$ cat src/rtl/frame_move_sched.sv
// Sequences one SDRAM frame move: selects the mux channels, settles them, raises a single
// frame request, waits for the matching finish (or a timeout) and reports completion.
module frame_move_sched #(
    parameter int unsigned     SETTLE_CYCLES = 4,
    parameter int unsigned     TO_W          = 24,
    parameter logic [TO_W-1:0] TIMEOUT       = 24'hFFFFFF
) (
    input  logic        clk_50,
    input  logic        rst,
    input  logic        cmd_valid,
    output logic        cmd_ready,
    input  logic [1:0]  cmd_op,
    input  logic [1:0]  cmd_index,
    input  logic [31:0] cmd_bmp_addr,
    output logic [1:0]  write_ch,
    output logic [1:0]  read_ch,
    output logic [1:0]  sdram_index,
    output logic        bmp_read,
    output logic [31:0] bmp_read_addr,
    output logic        write_req,
    input  logic        write_req_ack,
    output logic        read_req,
    input  logic        read_req_ack,
    input  logic        write_finish,
    input  logic        read_finish,
    output logic        busy,
    output logic        done,
    output logic        err_timeout,
    output logic [1:0]  disp_index,
    output logic [2:0]  state_dbg
);
    // Handshake: a command transfers on any clk_50 edge where cmd_valid and cmd_ready are both 1;
    // cmd_ready is only high in IDLE, so a source must hold its command until it is taken.
    typedef enum logic [2:0] {S_IDLE, S_SETUP, S_REQ, S_WAIT, S_DONE} state_t;

    localparam logic [1:0]      OP_CAM   = 2'd0;
    localparam logic [1:0]      OP_LOAD  = 2'd1;
    localparam logic [1:0]      OP_SAVE  = 2'd2;
    localparam logic [1:0]      OP_DISP  = 2'd3;
    localparam logic [3:0]      SET_LAST = 4'(SETTLE_CYCLES - 1);
    localparam logic [3:0]      SET_PRE  = 4'(SETTLE_CYCLES - 2);
    localparam logic [TO_W-1:0] TO_LAST  = TIMEOUT - TO_W'(1);

    state_t          state_q;
    logic [1:0]      op_q;
    logic [3:0]      set_cnt_q;
    logic [TO_W-1:0] to_cnt_q, to_cnt_d;
    logic            fin_q;
    logic [1:0]      write_ch_q, read_ch_q, sdram_index_q, disp_index_q;
    logic [31:0]     bmp_read_addr_q;
    logic            bmp_read_q, write_req_q, read_req_q, busy_q, done_q, err_q, cmd_ready_q;

    logic ack_now, fin_now, fin_any, to_hit;

    assign ack_now  = (op_q == OP_SAVE) ? read_req_ack : write_req_ack;
    assign fin_now  = (op_q == OP_SAVE) ? read_finish : write_finish;
    assign fin_any  = fin_q | fin_now;
    assign to_hit   = (to_cnt_q == TO_LAST);
    // Saturates so the counter can never wrap back into the live range.
    assign to_cnt_d = (to_cnt_q == TIMEOUT) ? to_cnt_q : to_cnt_q + TO_W'(1);

    always_ff @(posedge clk_50 or posedge rst) begin
        if (rst) begin
            state_q         <= S_IDLE;
            op_q            <= OP_CAM;
            set_cnt_q       <= '0;
            to_cnt_q        <= '0;
            fin_q           <= 1'b0;
            write_ch_q      <= 2'd0;
            read_ch_q       <= 2'd1;
            sdram_index_q   <= 2'd0;
            disp_index_q    <= 2'd0;
            bmp_read_addr_q <= '0;
            bmp_read_q      <= 1'b0;
            write_req_q     <= 1'b0;
            read_req_q      <= 1'b0;
            busy_q          <= 1'b0;
            done_q          <= 1'b0;
            err_q           <= 1'b0;
            cmd_ready_q     <= 1'b1;
        end else begin
            bmp_read_q <= 1'b0;
            done_q     <= 1'b0;
            case (state_q)
                S_IDLE: begin
                    sdram_index_q <= disp_index_q;
                    read_ch_q     <= 2'd1;
                    if (cmd_valid && cmd_ready_q) begin
                        op_q        <= cmd_op;
                        fin_q       <= 1'b0;
                        err_q       <= 1'b0;
                        cmd_ready_q <= 1'b0;
                        busy_q      <= 1'b1;
                        if (cmd_op == OP_DISP) begin
                            disp_index_q <= cmd_index;
                            done_q       <= 1'b1;
                            state_q      <= S_DONE;
                        end else begin
                            sdram_index_q   <= cmd_index;
                            bmp_read_addr_q <= cmd_bmp_addr;
                            set_cnt_q       <= '0;
                            if (cmd_op == OP_CAM)  write_ch_q <= 2'd0;
                            if (cmd_op == OP_LOAD) write_ch_q <= 2'd1;
                            if (cmd_op == OP_SAVE) read_ch_q  <= 2'd0;
                            bmp_read_q <= (cmd_op == OP_LOAD) && (SETTLE_CYCLES == 1);
                            state_q    <= S_SETUP;
                        end
                    end
                end
                S_SETUP: begin
                    if (set_cnt_q == SET_LAST) begin
                        to_cnt_q    <= '0;
                        write_req_q <= (op_q != OP_SAVE);
                        read_req_q  <= (op_q == OP_SAVE);
                        state_q     <= S_REQ;
                    end else begin
                        set_cnt_q  <= set_cnt_q + 4'd1;
                        // Registered pulse lands in the final settle cycle.
                        bmp_read_q <= (op_q == OP_LOAD) && (set_cnt_q == SET_PRE);
                    end
                end
                S_REQ: begin
                    to_cnt_q <= to_cnt_d;
                    if (fin_now) fin_q <= 1'b1;
                    if (to_hit && !(ack_now && fin_any)) begin
                        write_req_q <= 1'b0;
                        read_req_q  <= 1'b0;
                        err_q       <= 1'b1;
                        done_q      <= 1'b1;
                        state_q     <= S_DONE;
                    end else if (ack_now) begin
                        write_req_q <= 1'b0;
                        read_req_q  <= 1'b0;
                        state_q     <= S_WAIT;
                    end
                end
                S_WAIT: begin
                    to_cnt_q <= to_cnt_d;
                    if (fin_any) begin
                        err_q   <= 1'b0;
                        done_q  <= 1'b1;
                        state_q <= S_DONE;
                    end else if (to_hit) begin
                        err_q   <= 1'b1;
                        done_q  <= 1'b1;
                        state_q <= S_DONE;
                    end
                end
                S_DONE: begin
                    read_ch_q     <= 2'd1;
                    sdram_index_q <= disp_index_q;
                    busy_q        <= 1'b0;
                    cmd_ready_q   <= 1'b1;
                    err_q         <= 1'b0;
                    state_q       <= S_IDLE;
                end
                default: state_q <= S_IDLE;
            endcase
        end
    end

    assign cmd_ready     = cmd_ready_q;
    assign write_ch      = write_ch_q;
    assign read_ch       = read_ch_q;
    assign sdram_index   = sdram_index_q;
    assign bmp_read      = bmp_read_q;
    assign bmp_read_addr = bmp_read_addr_q;
    assign write_req     = write_req_q;
    assign read_req      = read_req_q;
    assign busy          = busy_q;
    assign done          = done_q;
    assign err_timeout   = err_q;
    assign disp_index    = disp_index_q;
    assign state_dbg     = state_q;
endmodule

$ cat config.mk
export PLATFORM = ihp-sg13g2
export DESIGN_NAME = frame_move_sched
export DESIGN_NICKNAME = d
export VERILOG_FILES = /design/src/rtl/frame_move_sched.sv
export SDC_FILE = /design/constraint.sdc
export NUM_CORES = 1
export LEC_CHECK = 0
export ABC_CLOCK_PERIOD_IN_PS = 2000
export BUFFER_PORTS_ARGS = -buffer_cell sg13g2_buf_2
export CORE_ASPECT_RATIO = 2
export CORE_MARGIN = 20
export CORE_UTILIZATION = 43
export DETAILED_ROUTE_END_ITERATION = 10
export GPL_TIMING_DRIVEN = 0
export PLACE_DENSITY = 0.69
export SETUP_SLACK_MARGIN = 0.05
export SLEW_MARGIN = 10
export SYNTH_ARGS = -nofsm -noshare
export SYNTH_HDL_FRONTEND = slang
export SYNTH_SLANG_ARGS = --single-unit
$ cat constraint.sdc
create_clock -name clk_50 -period 2 [get_ports clk_50]
set_input_delay 0.4 -clock clk_50 [delete_from_list [all_inputs] [get_ports clk_50]]
set_output_delay 0.4 -clock clk_50 [all_outputs]
set_load 0.01 [all_outputs]
==> impl_metrics.env <==
export IMPL_detailed_place_hpwl_um=11480
export IMPL_setup_viol=0
export IMPL_ant_nets=0
export IMPL_grtUsageTotal=0.07209
export IMPL_die_area_um2=28280
export IMPL_rrSetupSlack_ps=240
export IMPL_fin_skew_ps=8.499
export IMPL_grt_pass1_wl_um=22170
export IMPL_syn_area_um2=6864
export IMPL_rsz0062_at_grt="false"
export IMPL_p_per_area_nw_per_um2=717.9
export IMPL_arrival_ps=1930
export IMPL_fin_setup_tns_ps=0
export IMPL_synth_cell_types=30
export IMPL_p_leak_nw=478.7
export IMPL_min_period_over_period=0.8814
export IMPL_synthFlopType="dfrbpq_1"
export IMPL_r2r_start="state_dbg[0]"
export IMPL_clockBufferDepth=2
export IMPL_drive_gt1_frac=0.2326
export IMPL_worstSetupPathType="flop to flop"
export IMPL_stdcell_area_um2=8678
export IMPL_num_antenna_cells=0
export IMPL_final_util=0.5620
export IMPL_initial_core_util=0.4445
export IMPL_fp_coreArea_um2=15440
export IMPL_fmax_mhz=567.3
export IMPL_postSynthCellCount=362
export IMPL_nets=547
export IMPL_start_kind="flop"
export IMPL_r2r_end="bmp_read_addr[4]"
export IMPL_slew_headroom=0.8406
export IMPL_gp_routability_congestion=0.5077
export IMPL_avgSynthCellArea_um2=18.96
export IMPL_min_to="busy"
export IMPL_seq_area_frac_synth=0.5639
export IMPL_port_buffers=90
export IMPL_grt_ovfl_total=0
export IMPL_clock_latency_ps=300
export IMPL_num_vias=3128
export IMPL_hp_class="flop to flop"
export IMPL_cts_tree="done"
export IMPL_hold_depth=2
export IMPL_violations="max-fanout violations"
export IMPL_viasPerCell=6.219
export IMPL_dpl_cell_count=483
export IMPL_cts_sinks=79
export IMPL_status="finished, violations left"
export IMPL_wirelength_um=14570
export IMPL_stdcell_count=503
export IMPL_drt_wirelength_per_cell_um=28.96
export IMPL_antenna_found_initial=0
export IMPL_tap_cells=0
export IMPL_hold_violations=0
export IMPL_layout_min_cycle_time_ps=1763
export IMPL_path_max_fanout=8
export IMPL_drt_iter0_drc=161
export IMPL_drtPass1Iterations=4
export IMPL_ios=93
export IMPL_htree_levels=4
export IMPL_yosysWarnings=1
export IMPL_die_h_um=218.7
export IMPL_ir_drop_mv=3.583
export IMPL_ys_ff_latch=79
export IMPL_cts_root_buffer="buf_8"
export IMPL_clk_pin_slew_ps=30
export IMPL_drv_fanout=1
export IMPL_post_route_drc_count=0
export IMPL_rows=46
export IMPL_worst_pin_slew_ps=399.6
export IMPL_cts_buffers=17
export IMPL_reg2reg_depth=9
export IMPL_critical_path_endpoint_type="flop"
export IMPL_postPlaceCellArea_um2=7907
export IMPL_grt_max_degree=17
export IMPL_cap_violations=0
export IMPL_hp_start="busy"
export IMPL_die_x_um=129.3
export IMPL_area_growth_pct=26.43
export IMPL_startpoint="state_dbg[0]"
export IMPL_grt_pass1_vias=3148
export IMPL_drv_slew=0
export IMPL_cp_required_ps=2170
export IMPL_fill_cells=841
-- power by group --
group,internal (W),switching [W]
combinational,0.000724,0.000763
clock,0.00120,0.000502
sequential,0.00286,0.000185
total,0.00478,0.00145
-- state kept, by name (all words and copies together) (netlist names) --
signal         cells
bmp_read           1
bmp_read_addr     32
busy               1
cmd_ready          1
disp_index         2
done               1
err_timeout        1
fin_q              1
op_q               2
read_ch            1
read_req           1
sdram_index        2
set_cnt_q          4
state_dbg          3
to_cnt_q          24
write_ch           1
write_req          1
-- metal layers --
metal / track usage / routed length, um / vias to the layer above
Metal4: 0.001923 / 569 / 0
Metal2: 0.1989 / 8255 / 1427
Metal3: 0.09723 / 5744 / 75
Metal5: 0 / 0 / -
Metal1: - / - / 1626
-- how the worst max path moves through the flow --
stage | endpoint | slack [ps] | depth (start not counted)
2_1_floorplan | bmp_read_addr[10] | 570 | 5
3_3_place_gp | bmp_read_addr[16] | 250 | 6
3_5_place_dp | bmp_read_addr[8] | 20 | 8
4_1_cts | to_cnt_q[17] | 50 | 10
5_1_grt | bmp_read_addr[0] | 60 | 9
6_report | bmp_read_addr[4] | 240 | 9
-- final cells by class --
class,count,area (um2),area share
repair buffers,122,1051,0.1211
multi-input cells,251,2732,0.3149
tie cells,2,14.52,0.001673
inverters,12,67.13,0.007736
clock inverters,1,5.443,0.0006272
clock buffers,17,749.3,0.08635
flip-flops and latches,79,3870,0.4460
plain buffers,19,188.7,0.02174
-- per-stage QoR --
| stage | power (W) | hold slack, ps | setup WS [ps] |
|---|---|---|---|
| 4_1_cts | 0.006279 | 273.0 | 52.87 |
| 5_1_grt | 0.006506 | 269.5 | 58.37 |
| 3_5_place_dp | 0.004557 | 275.3 | 20.24 |
| 3_3_place_gp | 0.004472 | 273.9 | 249.1 |
| 2_1_floorplan | 0.003911 | 262.9 | 571.9 |
| 6_report | 0.006230 | 281.7 | 237.1 |
-- synthesized netlist by cell type, drive strengths merged (5+ instances only) --
master  number  share of area
dfrbpq      79           0.56
buf         19          0.027
nand2b       6         0.0079
nor2        29          0.031
a21oi       22          0.029
mux2        43           0.11
nand2       24          0.026
and3         6          0.011
nand3b       6          0.011
nor3         8          0.011
and2         6         0.0079
nand4        7          0.011
nand3       13          0.017
nor2b        5         0.0071
a21o         9          0.017
and4         5          0.011
a22oi        5         0.0079
o21ai       47          0.062
inv         12         0.0095
-- kinds of logic (layout without fill, tap and decap cells) --
logic type,count (synthesis),after routing,synth area share
flip-flops,79,79,0.5639
other,1,2,0.001057
buffers and inverters,31,171,0.03701
XOR/XNOR,1,1,0.002115
AO/OA/AOI/OAI,84,84,0.1179
multiplexers,43,43,0.1137
AND/OR/NAND/NOR,123,123,0.1644
-- critical path, cell delays in order (launching register included) --
cell      delay, ps
dfrbpq_1        180
buf_1           100
buf_1           140
nor2_1          100
and4_1          190
buf_1           130
buf_1           210
buf_1           150
buf_1           220
mux2_1          210
-- timing repair --
| action | in CTS | in global routing |
|---|---|---|
| setup endpoints to repair | 0 | 20 |
| setup buffers | 0 | 2 |
| resized for setup | 0 | 1 |
| hold buffers | 0 | 0 |
-- layout by cell type (no fill, tap or decap), types with 8 or more instances in the layout --
| cell | synthesis | layout |
|---|---|---|
| nand3_1 | 13 | 13 |
| mux2_1 | 43 | 43 |
| buf_1 | 15 | 46 |
| inv_1 | 12 | 12 |
| nand2_1 | 23 | 23 |
| a21oi_1 | 22 | 22 |
| buf_16 | 0 | 16 |
| nor2_1 | 29 | 29 |
| o21ai_1 | 47 | 47 |
| dfrbpq_1 | 79 | 79 |
| buf_2 | 1 | 92 |
| a21o_1 | 9 | 9 |
| nor3_1 | 8 | 8 |
(Power assumes the default switching activity.)
